--- config.mk ---
export PLATFORM = ihp-sg13g2
export DESIGN_NAME = lif_neuron_scheduler
export DESIGN_NICKNAME = d
export VERILOG_FILES = /design/src/rtl/lif_neuron_scheduler.sv
export SDC_FILE = /design/constraint.sdc
export NUM_CORES = 1
export LEC_CHECK = 0
export ABC_AREA = 1
export BUFFER_PORTS_ARGS = -buffer_cell sg13g2_buf_2
export CORE_MARGIN = 17
export CORE_UTILIZATION = 64
export CTS_CLUSTER_DIAMETER = 100
export CTS_CLUSTER_SIZE = 5
export DETAILED_ROUTE_END_ITERATION = 7
export PLACE_DENSITY = 0.95
export SLEW_MARGIN = 20
export SYNTH_ARGS = -nofsm -noshare
export SYNTH_HDL_FRONTEND = slang
export SYNTH_SLANG_ARGS = --single-unit
export TNS_END_PERCENT = 30
--- constraint.sdc ---
create_clock -name clk_i -period 10.03 [get_ports clk_i]
set_clock_uncertainty 0.15 [all_clocks]
set_input_delay 1.003 -clock clk_i [delete_from_list [all_inputs] [get_ports clk_i]]
set_output_delay 1.003 -clock clk_i [all_outputs]
set_load 0.1 [all_outputs]
--- src/rtl/lif_neuron_scheduler.sv ---
// lif_neuron_scheduler: time-multiplexed leaky integrate-and-fire update of NUM_NEURONS membranes
// with one shared datapath, one-cycle-latency current fetch and a valid/ready spike stream.
module lif_neuron_scheduler #(
  parameter int                 NUM_NEURONS = 8,
  parameter int                 ADDR_W      = 3,
  parameter int                 LEAK_SHIFT  = 3,
  parameter logic signed [15:0] THRESHOLD   = 16'sd100,
  parameter logic signed [15:0] V_RESET     = 16'sd0
) (
  input  logic                     clk_i,
  input  logic                     rst_ni,
  input  logic                     step_i,
  output logic                     busy_o,
  output logic                     done_o,
  output logic                     cur_rd_o,
  output logic [ADDR_W-1:0]        cur_addr_o,
  input  logic signed [15:0]       cur_data_i,
  output logic                     spike_valid_o,
  input  logic                     spike_ready_i,
  output logic [ADDR_W-1:0]        spike_id_o,
  output logic [ADDR_W:0]          spike_count_o,
  input  logic [ADDR_W-1:0]        dbg_addr_i,
  output logic signed [15:0]       dbg_v_o
);
  typedef enum logic [2:0] {IDLE, FETCH, UPDATE, EMIT, DONE} state_t;
  state_t              state_q, state_d;
  logic [ADDR_W-1:0]   idx_q, idx_d, spike_id_q, spike_id_d;
  logic [ADDR_W:0]     cnt_q, cnt_d;
  logic signed [15:0]  v_q [NUM_NEURONS];
  logic signed [15:0]  v_cur, sat, v_wd;
  logic signed [17:0]  v_ext, c_ext, s;
  logic                v_we, fire, adv, last;
  assign v_cur = v_q[idx_q];
  assign v_ext = {{2{v_cur[15]}}, v_cur};
  assign c_ext = {{2{cur_data_i[15]}}, cur_data_i};
  // 18 bits hold v - leak + current without overflow, so clamping afterwards is exact
  assign s     = v_ext - (v_ext >>> LEAK_SHIFT) + c_ext;
  assign sat   = s > 18'sd32767 ? 16'sh7fff : s < -18'sd32768 ? 16'sh8000 : s[15:0];
  assign fire  = sat >= THRESHOLD;
  assign last  = idx_q == ADDR_W'(NUM_NEURONS - 1);
  always_comb begin
    state_d    = state_q;
    idx_d      = idx_q;
    spike_id_d = spike_id_q;
    cnt_d      = cnt_q;
    v_we       = 1'b0;
    v_wd       = sat;
    adv        = 1'b0;
    case (state_q)
      IDLE:    if (step_i) begin
                 idx_d   = '0;
                 cnt_d   = '0;
                 state_d = FETCH;
               end
      FETCH:   state_d = UPDATE;
      UPDATE:  begin
                 v_we = 1'b1;
                 if (fire) begin
                   v_wd       = V_RESET;
                   spike_id_d = idx_q;
                   state_d    = EMIT;
                 end else adv = 1'b1;
               end
      EMIT:    if (spike_ready_i) begin
                 cnt_d = cnt_q + 1'b1;
                 adv   = 1'b1;
               end
      DONE:    state_d = IDLE;
      default: state_d = IDLE;
    endcase
    if (adv) begin
      state_d = last ? DONE : FETCH;
      idx_d   = last ? idx_q : idx_q + 1'b1;
    end
  end
  always_ff @(posedge clk_i or negedge rst_ni) begin
    if (!rst_ni) begin
      state_q    <= IDLE;
      idx_q      <= '0;
      spike_id_q <= '0;
      cnt_q      <= '0;
      for (int i = 0; i < NUM_NEURONS; i++) v_q[i] <= V_RESET;
    end else begin
      state_q    <= state_d;
      idx_q      <= idx_d;
      spike_id_q <= spike_id_d;
      cnt_q      <= cnt_d;
      if (v_we) v_q[idx_q] <= v_wd;
    end
  end
  assign busy_o        = state_q != IDLE;
  assign done_o        = state_q == DONE;
  assign cur_rd_o      = state_q == FETCH;
  assign cur_addr_o    = idx_q;
  assign spike_valid_o = state_q == EMIT;
  assign spike_id_o    = spike_id_q;
  assign spike_count_o = cnt_q;
  assign dbg_v_o       = v_q[dbg_addr_i];
endmodule

==> results of run 1 <==
[critical path, delay by kind of cell (launching register included)]
kind	cells	cell delay (ps)
compound gates	3	590
buf+inv	5	910
flops	1	260
simple gates	29	2710
[cells by family after synthesis]
logic type | synth area share
flops | 0.4234
mux | 0.004449
xor+xnor | 0.03470
simple gates | 0.2296
compound gates | 0.2150
buf+inv | 0.09287
[area by class of cell]
class,count,area [um2]
multi-input combinational,883,7893
sequential,141,6907
fill,1060,6517
clock buffer,49,1504
timing repair buffer,167,1306
inverter,87,499.0
clock inverter,13,70.76
[how the worst min path moves through the flow]
stage | endpoint | depth (start not counted)
after detailed placement | v_q[118] | 2
final | v_q[17] | 2
after global routing | v_q[118] | 2
after CTS | v_q[17] | 2
after global placement | spike_id_o[0] | 2
after floorplan | v_q[105] | 2
[registers in the layout (all words and copies together) (netlist names)]
signal / cells
cur_addr_o: 3
spike_count_o: 4
spike_id_o: 3
state_q: 3
v_q: 128
[through the flow]
| step | setup WS [ps] | hold slack (ps) |
|---|---|---|
| 6_report | 5242 | 137.6 |
| 5_1_grt | 4796 | 150.7 |
| 4_1_cts | 5333 | 138.3 |
| 3_5_place_dp | 5389 | 131.9 |
| 3_3_place_gp | 5683 | 127.2 |
| 2_1_floorplan | 6401 | 117.5 |
[cell usage in the layout, fill, tap and decap left out, drive strengths merged, types with 5 or more instances in the layout]
cell type and n:
o21ai 245, nand3 38, nor3 11, xnor2 19, nor2 52, dfrbpq 141, buf 216, inv 100
nand2 295, xor2 20, nand4 5, nor2b 22, a21oi 81, a22oi 49, nand2b 35
[layer usage]
metal,wire [um],vias to the layer above,global-route usage
Metal1,-,4360,-
Metal2,17800,4283,0.3540
Metal3,15990,770,0.2033
Metal4,5071,25,0.01506
Metal5,187,-,0
==> reports/metrics.csv, run 1 <==
stage,metric,value,unit
run_status,outcome,"finished, violations left",
run_status,failing_checks,fanout limit,
logic_synthesis,synthesis.nets,1230,
floorplanning,fp.coreArea,0.02470,mm2
global_route,first_pass_grt_wire_length,59590,um
logic_synthesis,yosys_warnings,1,
critical_path,number_of_cell_instances_on_the_worst_register_to_register_path,37,
placement,placement.cell_area,0.01661,mm2
critical_path,critical-path-max-stage-delay,360,ps
floorplanning,ioPinCount,53,
min_path,worstHoldPathType,flop to flop,
critical_path,timing.critical_path.required,10110,ps
logic_synthesis,ys.flop_type,dfrbpq_1,
placement,dp_cells,1278,
cells_and_area,finalCoreUtilization,0.7361,
placement,hpwlAfterDp,27900,um
global_route,grt_antenna_before_repair,0,
cts,clock_tree.root_cell,buf_8,
floorplanning,row_count,41,
logic_synthesis,synth_top_cells_by_area,"dfrbpq_1 42%, o21ai_1 14%, nand2_1 12%",
sta,fin_crit_period,4788,ps
cts,clock_input_transition_at_the_sequential_cells_of_the_worst_setup_and_hold_paths,30,ps
sta,rsz0062_at_grt,false,
sta,timing.max_slew.rel_slack,0.7285,
logic_synthesis,post-synth-top-area-cell,dfrbpq_1,
logic_synthesis,synth_cell_types,34,
critical_path,critical_path.slowest_cell,nor2_1,
floorplanning,floorplan.tapcells,0,
sta,drv_fanout,1,
routing,routed_via_count_divided_by_cell_count,7.043,
cts,total_clock_sinks,141,
logic_synthesis,yosys_register_bits,141,
critical_path,crit_fanout,8,
min_path,startpoint_of_the_lowest_slack_hold_path,v_q[17],
logic_synthesis,post_synth_most_frequent_cells,"264 x nand2_1, 245 x o21ai_1, 141 x dfrbpq_1",
floorplanning,design.die.area,0.03751,mm2
cts,tritoncts,done,
sta,setup_viol,0,
logic_synthesis,yosysMostFrequentCell,nand2_1,
sta,maxClockFrequency,208.8,MHz
global_route,first_global_vias,8522,
sta,slew_violations,0,
critical_path,worstSetupPathType,flop to flop,
placement,gp_congestion,0.5200,
cts,clk_path_buf_depth,3,
critical_path,critical_path_capture_point,v_q[109],
logic_synthesis,synth_seq_area_share,0.4234,
critical_path,crit_start,cur_addr_o[2],
cts,tritoncts.num_buffers,49,
floorplanning,dieWidth,193.7,um
cells_and_area,area_growth_syn_to_layout,11.43,%
critical_path,timing.critical_path.to_type,flop,
critical_path,r2r_start,cur_addr_o[2],
cts,postCtsResizedCells,0,
critical_path,crit_top_cell,nand2_2,
global_route,gr-total-overflow,0,
routing,remaining_antenna_violation_count_after_routing,0,
cts,post-cts-setup-buffers,0,
global_route,maximum_number_of_pins_on_one_net_before_global_route_repair,17,
cts,postCtsHoldBufs,0,
cts,clock_tree.htree_level_count,5,
run,cap_viol_max_count,0,
sta,setup_total_negative_slack,0,ps
logic_synthesis,syn_inst,1207,
routing,detail_route.iter0.violations,1017,
critical_path,critPathArrivalTime,4870,ps
critical_path,rr_endpoint,v_q[109],
logic_synthesis,synthesis.area,0.01632,mm2
global_route,groute.usage.overall,0.1386,
routing,wl_per_cell,29.14,um
routing,drtPass1Iterations,5,
cells_and_area,finish.instance_area,0.01818,mm2
cells_and_area,final_nets,1352,
logic_synthesis,yosysTopAreaCellShare,0.4234,
cells_and_area,number_of_diodes,0,
cells_and_area,finish.cell_count_without_fillers,1340,
routing,post-route-drc-count,0,
floorplanning,fp.dieH,193.7,um
sta,worst_slew_pin_slew,680.8,ps
routing,route.vias.total,9438,
cts,clock_latency,380,ps
routing,route.final.wire_length,39050,um
cells_and_area,post_route_cells_drive_above_1_share,0.1090,
sta,final.period_utilization,0.4774,
floorplanning,initial_utilization,0.6606,
placement,place.port_buffers,52,
critical_path,ff2ff_setup_slack,5240,ps
critical_path,setup.worst_path.start_class,flop,
sta,report.final.hold_viol_count,0,
logic_synthesis,synthesis.area_per_instance,13.52,um2
Power of run 1 is not shown: default switching activity piles up to over one toggle a cycle in this logic, so the estimate is an artifact.
==> run 2, diff against run 1 <==
Settings changed: ABC_AREA 1 to 0, CORE_UTILIZATION 64 to 56, PLACE_DENSITY 0.95 to 0.88.
Clock period 10.03 ns to 4.1 ns, I/O delays scaled along.
==> run 2 against run 1 <==
  * The flow still finishes with violations (fanout limit)
  * Critical path depth fell by 15
  * First-iteration DRC count down 3.4%
  * Sequential share of layout area down 3.3 points
  * Via count decreased by 0.88%
  * Non-clock buffer count rose by 20
  * Critical path type unchanged
  * Highest routed layer unchanged
==> reports/metrics.csv, run 2 <==
stage,metric,value,unit,change
logic_synthesis,synthesis.area_per_instance,16.77,um2,+24%
cts,total_clock_sinks,141,,unchanged
floorplanning,ioPinCount,53,,unchanged
cells_and_area,number_of_diodes,0,,unchanged
cells_and_area,finish.cell_count_without_fillers,1202,,-10%
cells_and_area,layout.cells.most_common_list,"176 x o21ai_1, 160 x nand2_1, 140 x dfrbpq_1",,
logic_synthesis,synth_seq_area_share,0.3882,,-0.03518
critical_path,crit_path_cell_trace,buf_8 -> buf_4 -> buf_2 -> mux4_1 -> mux2_1 -> xnor2_1 -> xor2_1 -> a21oi_1 -> nor4_2 -> or2_1 -> o21ai_1 -> nor4_1 -> nand3b_1 -> a21o_1 -> a221oi_1 -> o21ai_1 -> o21ai_1 -> buf_8 -> buf_2 -> o21ai_1 -> buf_4 -> o21ai_1,,
logic_synthesis,post-synth-top-area-cell,dfrbpq_1,,
sta,timing.max_slew.rel_slack,0.7441,,+0.01561
routing,routed-wl-metal4,4674,um,-7.8%
cts,tritoncts.num_buffers,49,,unchanged
floorplanning,dieWidth,212.2,um,+9.6%
cts,clock_tree.root_cell,buf_8,,
cts,tritoncts,done,,
cts,clock_tree.htree_level_count,5,,unchanged
floorplanning,fp.dieH,212.2,um,+9.6%
placement,place.port_buffers,52,,unchanged
global_route,gr-total-overflow,0,,unchanged
critical_path,critical-path-max-stage-delay,260,ps,-100 ps
run_status,outcome,"finished, violations left",,
global_route,groute.usage.overall,0.1196,,-0.01902
cells_and_area,post_route_cells_drive_above_1_share,0.1248,,+0.01584
critical_path,critPathArrivalTime,4050,ps,-820 ps
floorplanning,fp.coreArea,0.03088,mm2,+25%
sta,worst_setup_slack_after_layout,115.6,ps,-5126 ps
cts,clk_path_buf_depth,3,,unchanged
logic_synthesis,yosys_warnings,1,,unchanged
sta,slew_violations,0,,unchanged
critical_path,crit_top_cell,o21ai_1,,
logic_synthesis,synthesis.area,0.01779,mm2,+9.1%
floorplanning,row_count,46,,+12%
placement,dp_cells,1117,,-13%
logic_synthesis,synth_top_cells_by_area,"dfrbpq_1 39%, mux4_1 14%, o21ai_1 9.0%",,
global_route,grt_use_metal2,0.3122,,-0.04184
global_route,busiest_layer,Metal2,,
critical_path,timing.critical_path.to_type,flop,,
global_route,grt_antenna_before_repair,0,,unchanged
critical_path,worstSetupPathType,flop to flop,,
sta,report.final.hold_viol_count,0,,unchanged
routing,drtPass1Iterations,5,,unchanged
routing,post-route-drc-count,0,,unchanged
min_path,worstHoldPathType,input pin to flop,,
placement,placement.cell_area,0.01803,mm2,+8.6%
logic_synthesis,yosysTopAreaCellShare,0.3882,,-0.03518
global_route,maximum_number_of_pins_on_one_net_before_global_route_repair,17,,unchanged
routing,metal3RoutedLength,17080,um,+6.8%
logic_synthesis,syn_inst,1061,,-12%
cells_and_area,finalCoreUtilization,0.6445,,-0.09164
sta,fin_crit_period,3984,ps,-803.8 ps
cts,clock_input_transition_at_the_sequential_cells_of_the_worst_setup_and_hold_paths,30,ps,about the same
run_status,failing_checks,fanout limit,,
cells_and_area,most_flop_heavy_register,v_q,,
routing,detail_route.iter0.violations,982,,-3.4%
sta,setup_viol,0,,unchanged
routing,remaining_antenna_violation_count_after_routing,0,,unchanged
cells_and_area,finish.instance_area,0.01990,mm2,+9.5%
cells_and_area,area_growth_syn_to_layout,11.86,%,
global_route,global_route.usage.metal4,0.01335,,-0.001710
placement,hpwlAfterDp,28220,um,+1.1%
logic_synthesis,yosys_register_bits,141,,unchanged
cts,clock_latency,370,ps,about the same
critical_path,timing.critical_path.required,4170,ps,-5940 ps
sta,maxClockFrequency,251.0,MHz,+20%
logic_synthesis,yosysMostFrequentCell,o21ai_1,,
logic_synthesis,ys.flop_type,dfrbpq_1,,
run,cap_viol_max_count,0,,unchanged
floorplanning,initial_utilization,0.5761,,-0.08445
routing,route.vias.total,9355,,-0.88%
placement,post-place-ws,-115.1,ps,-5504 ps
sta,worst_slew_pin_slew,641.7,ps,-39.14 ps
logic_synthesis,post_synth_most_frequent_cells,"176 x o21ai_1, 160 x nand2_1, 141 x dfrbpq_1",,
cells_and_area,final_nets,1214,,-10%
critical_path,critical_path.slowest_cell,mux4_1,,
routing,wirelength_metal2,20840,um,+17%
sta,drv_fanout,1,,unchanged
critical_path,crit_fanout,8,,unchanged
routing,routed_via_count_divided_by_cell_count,7.783,,+11%
routing,route.final.wire_length,42640,um,+9.2%
sta,final.period_utilization,0.9718,,+0.4944
critical_path,setup.worst_path.start_class,flop,,
routing,wl_per_cell,35.48,um,+22%
global_route,first_pass_grt_wire_length,62510,um,+4.9%
global_route,first_global_vias,8723,,+2.4%
logic_synthesis,synthesis.nets,1084,,-12%
placement,gp_congestion,0.4722,,-9.2%
floorplanning,floorplan.tapcells,0,,unchanged
floorplanning,design.die.area,0.04505,mm2,+20%
sta,rsz0062_at_grt,true,,
global_route,metal3_use_gr,0.1704,,-0.03282
cells_and_area,largest_register_ff_count,128,,unchanged
logic_synthesis,synth_cell_types,38,,+12%
cells_and_area,leading_cell_type_in_the_layout_fill_and_taps_excluded,o21ai_1,,
==> run 2: cell types whose count changed in the layout (fill, tap and decap cells not counted), moves of 36 or more <==
cell,delta
nand2_1,-104
o21ai_1,-69
mux4_1,+64
inv_1,-58
a21oi_1,-45
a22oi_1,-36
==> run 2: stage by stage <==
step                TNS [ps]  hold slack (ps)
finish                     0            89.42
global route           -2101            76.52
CTS                        0            70.96
detailed placement     -2303            137.2
global placement           0            131.0
floorplan                  0            120.1
==> run 2: path summary, 6_finish.rpt <==
check | startpoint | slack [ps] | cells after the start | to
setup / recovery | cur_addr_o[0] | 120 | 22 | v_q[112]
setup reg to reg | cur_addr_o[0] | 120 | 22 | v_q[112]
hold / removal | step_i | 90 | 3 | state_q[0]
max in group asynchronous | rst_ni | 2670 | 5 | v_q[70]
hold reg to reg | v_q[123] | 150 | 2 | v_q[123]
min in group asynchronous | rst_ni | 300 | 2 | v_q[109]
==> run 2: cell families (layout without fill, tap and decap cells) <==
kind of cell / count (synthesis) / in the layout / synth area share
DFF: 141 / 141 / 0.3882
xor gates and xnor gates: 49 / 49 / 0.03998
and+or+nand+nor: 369 / 369 / 0.1755
muxes: 106 / 106 / 0.1801
buffers and inverters: 134 / 275 / 0.07169
AOI/OAI and AO/OA: 262 / 262 / 0.1445
==> run 2: layout make-up <==
| class | count | area, um2 |
|---|---|---|
| Clock buffer | 49 | 1504 |
| Clock inverter | 13 | 70.76 |
| Fill cell | 1384 | 10980 |
| Inverter | 26 | 143.3 |
| Multi-Input combinational cell | 786 | 9613 |
| Sequential cell | 141 | 6909 |
| Timing Repair Buffer | 187 | 1662 |
==> run 2: metal layers <==
layer   up-vias  share of wire
Metal1     4198              -
Metal2     4510           0.49
Metal3      635           0.40
Metal4       12           0.11
Metal5        -         0.0013
==> run 2: what timing repair did <==
| action | 4_1_cts | 5_1_grt |
|---|---|---|
| gates resized for setup | 2 | 7 |
| setup endpoints to repair | 64 | 112 |
| pin swaps | 0 | 11 |
| hold buffers | 0 | 0 |
| setup buffers | 4 | 19 |
==> run 2: worst max-delay path: cells and delay by family, from the launching register on <==
kind,cells,cell delay (ps)
AOI/OAI and AO/OA,8,1080
xor gates and xnor gates,2,340
buffers and inverters,6,870
DFF,1,200
muxes,2,480
and+or+nand+nor,4,710
Power of run 2 is left out for the same reason.
==> run 3, diff against run 2 <==
Settings changed: CELL_PAD_IN_SITES_DETAIL_PLACEMENT set to 2, CELL_PAD_IN_SITES_GLOBAL_PLACEMENT set to 2, CORE_UTILIZATION 56 to 39, PLACE_DENSITY 0.88 to 0.89.
==> run 3 against run 2 <==
  * The run still ends with fanout limit unresolved
  * Clock-buffer cell count is the same
  * Via count grew 7.9%
  * Worst setup slack lost 78 ps
  * Register-to-register slack lost 80 ps
  * Cell area grew 1.9%
  * Non-clock buffer count grew 39
  * Final cell count grew 3.2%
  * Global-route usage grew 0.059 points
  * Sequential share of layout area shrank 0.65 points
==> reports/metrics.csv, run 3 (synthesis results as in run 2) <==
stage,metric,value,unit,change
sta,maxClockFrequency,246.2,MHz,-1.9%
cells_and_area,leading_cell_type_in_the_layout_fill_and_taps_excluded,o21ai_1,,
global_route,groute.usage.overall,0.1202,,+0.0005935
cells_and_area,post_route_cells_drive_above_1_share,0.1354,,+0.01058
cts,tritoncts,done,,
cts,clock_tree.htree_level_count,5,,unchanged
cts,postCtsHoldBufs,0,,unchanged
routing,routed_via_count_divided_by_cell_count,8.131,,+4.5%
sta,timing.max_slew.rel_slack,0.6488,,-0.09526
placement,dp_cells,1125,,+0.72%
routing,detail_route.iter0.violations,975,,-0.71%
cells_and_area,most_flop_heavy_register,v_q,,
cells_and_area,layout.cells.most_common_list,"176 x o21ai_1, 160 x nand2_1, 139 x dfrbpq_1",,
cells_and_area,largest_register_ff_count,128,,unchanged
routing,route.final.wire_length,60320,um,+41%
cts,clk_path_buf_depth,3,,unchanged
floorplanning,initial_utilization,0.3944,,-0.1818
global_route,maximum_number_of_pins_on_one_net_before_global_route_repair,17,,unchanged
cells_and_area,layout.filler_cells,2835,,+100%
sta,slew_violations,0,,unchanged
sta,fin_crit_period,4062,ps,+77.74 ps
cells_and_area,number_of_diodes,0,,unchanged
global_route,first_pass_grt_wire_length,82880,um,+33%
sta,setup_viol,0,,unchanged
routing,remaining_antenna_violation_count_after_routing,0,,unchanged
min_path,worstHoldPathType,input pin to asynchronous set/reset pin,,
placement,post-place-ws,-100.8,ps,+14.29 ps
cells_and_area,finish.instance_area,0.02029,mm2,+1.9%
sta,worst_setup_slack_after_layout,37.85,ps,-77.74 ps
critical_path,timing.critical_path.to_type,flop,,
cells_and_area,multiInputGateArea,0.009644,mm2,+0.32%
critical_path,critical_path.slowest_cell,dfrbpq_2,,
floorplanning,fp.coreArea,0.04511,mm2,+46%
critical_path,worstSetupPathType,flop to flop,,
routing,drtPass1Iterations,5,,unchanged
floorplanning,ioPinCount,53,,unchanged
floorplanning,dieWidth,247.6,um,+17%
cts,clock_latency,380,ps,about the same
placement,placement.cell_area,0.01811,mm2,+0.44%
global_route,grt_antenna_before_repair,0,,unchanged
placement,gp_congestion,0.4550,,-3.6%
cts,total_clock_sinks,141,,unchanged
floorplanning,floorplan.tapcells,0,,unchanged
critical_path,timing.critical_path.required,4170,ps,about the same
cts,tritoncts.num_buffers,49,,unchanged
floorplanning,design.die.area,0.06130,mm2,+36%
cts,clock_tree.root_cell,buf_8,,
run_status,outcome,"finished, violations left",,
critical_path,setup.worst_path.start_class,flop,,
cts,clock_input_transition_at_the_sequential_cells_of_the_worst_setup_and_hold_paths,30,ps,about the same
critical_path,critPathArrivalTime,4130,ps,+80 ps
run_status,failing_checks,fanout limit,,
routing,post-route-drc-count,0,,unchanged
critical_path,crit_path_cell_trace,buf_2 -> mux4_1 -> mux2_1 -> nor2b_2 -> o21ai_1 -> a221oi_1 -> a221oi_1 -> buf_1 -> buf_1 -> o21ai_1 -> a221oi_1 -> buf_2 -> buf_1 -> and2_1 -> a21oi_1 -> nand4_1 -> a221oi_1 -> o21ai_1 -> o21ai_1 -> buf_8 -> buf_8 -> o21ai_1 -> buf_1 -> o21ai_1,,
run,cap_viol_max_count,0,,unchanged
sta,final.period_utilization,0.9908,,+0.01896
placement,hpwlAfterDp,33620,um,+19%
cells_and_area,sequential_cell_area,0.006911,mm2,about the same
sta,drv_fanout,1,,unchanged
cells_and_area,finish.cell_count_without_fillers,1241,,+3.2%
routing,route.vias.total,10090,,+7.9%
critical_path,critical-path-max-stage-delay,290,ps,+30 ps
global_route,gr-total-overflow,0,,unchanged
cells_and_area,area_growth_syn_to_layout,14.02,%,
sta,setup_total_negative_slack,0,ps,unchanged
critical_path,crit_top_cell,o21ai_1,,
sta,report.final.hold_viol_count,0,,unchanged
cells_and_area,final_nets,1253,,+3.2%
global_route,first_global_vias,9747,,+12%
floorplanning,row_count,56,,+22%
placement,place.port_buffers,52,,unchanged
floorplanning,fp.dieH,247.6,um,+17%
sta,rsz0062_at_grt,true,,
routing,wl_per_cell,48.61,um,+37%
sta,worst_slew_pin_slew,880.6,ps,+238.9 ps
critical_path,crit_fanout,8,,unchanged
run 3: changes by cell type in the layout (fill, tap and decap cells not counted), sizes merged:
cell	before	now
buf	236	275
run 3: worst max-delay path: cells and delay by family (launching register included):
family	cells	cell delay [ps]
flip-flops	1	290
buffers and inverters	8	1060
multiplexers	2	400
AND/OR/NAND/NOR	3	470
AO/OA/AOI/OAI	11	1530
run 3: area by class of cell:
type,count,area share
clock inverter,13,0.003488
timing repair buffer,226,0.09928
sequential,141,0.3407
multi-input combinational,786,0.4754
clock buffer,49,0.07414
inverter,26,0.007066
run 3: path summary, 6_finish.rpt:
check                                   start               end  slack [ps]  depth (start not counted)
worst max-delay path            cur_addr_o[2]          v_q[104]          40                         24
worst min-delay path                   rst_ni  spike_count_o[3]         110                          1
worst max register to register  cur_addr_o[2]          v_q[104]          40                         24
worst min register to register         v_q[8]            v_q[8]         160                          2
max in group asynchronous              rst_ni           v_q[84]        2470                          5
min in group clk_i                     step_i        state_q[0]         130                          3
run 3: through the flow:
stage               hold WS, ps  utilization
CTS                       110.2       0.4389
global route              110.9       0.4497
global placement          131.0       0.4014
finish                    113.8       0.4497
floorplan                 120.1            -
detailed placement        138.6       0.4014
run 3: per-layer routing:
metal	track usage	up-vias	wire length [um]
Metal1	-	4285	-
Metal2	0.3275	5176	32030
Metal3	0.1610	614	22550
Metal4	0.01213	15	5668
Metal5	0	-	74
run 3: repair_timing:
item                                    4_1_cts  5_1_grt
endpoints found under the setup margin      104      120
setup buffers                                 9       45
gates resized for setup                       5       32
pin swaps                                     1       32
Power of run 3 is left out for the same reason.
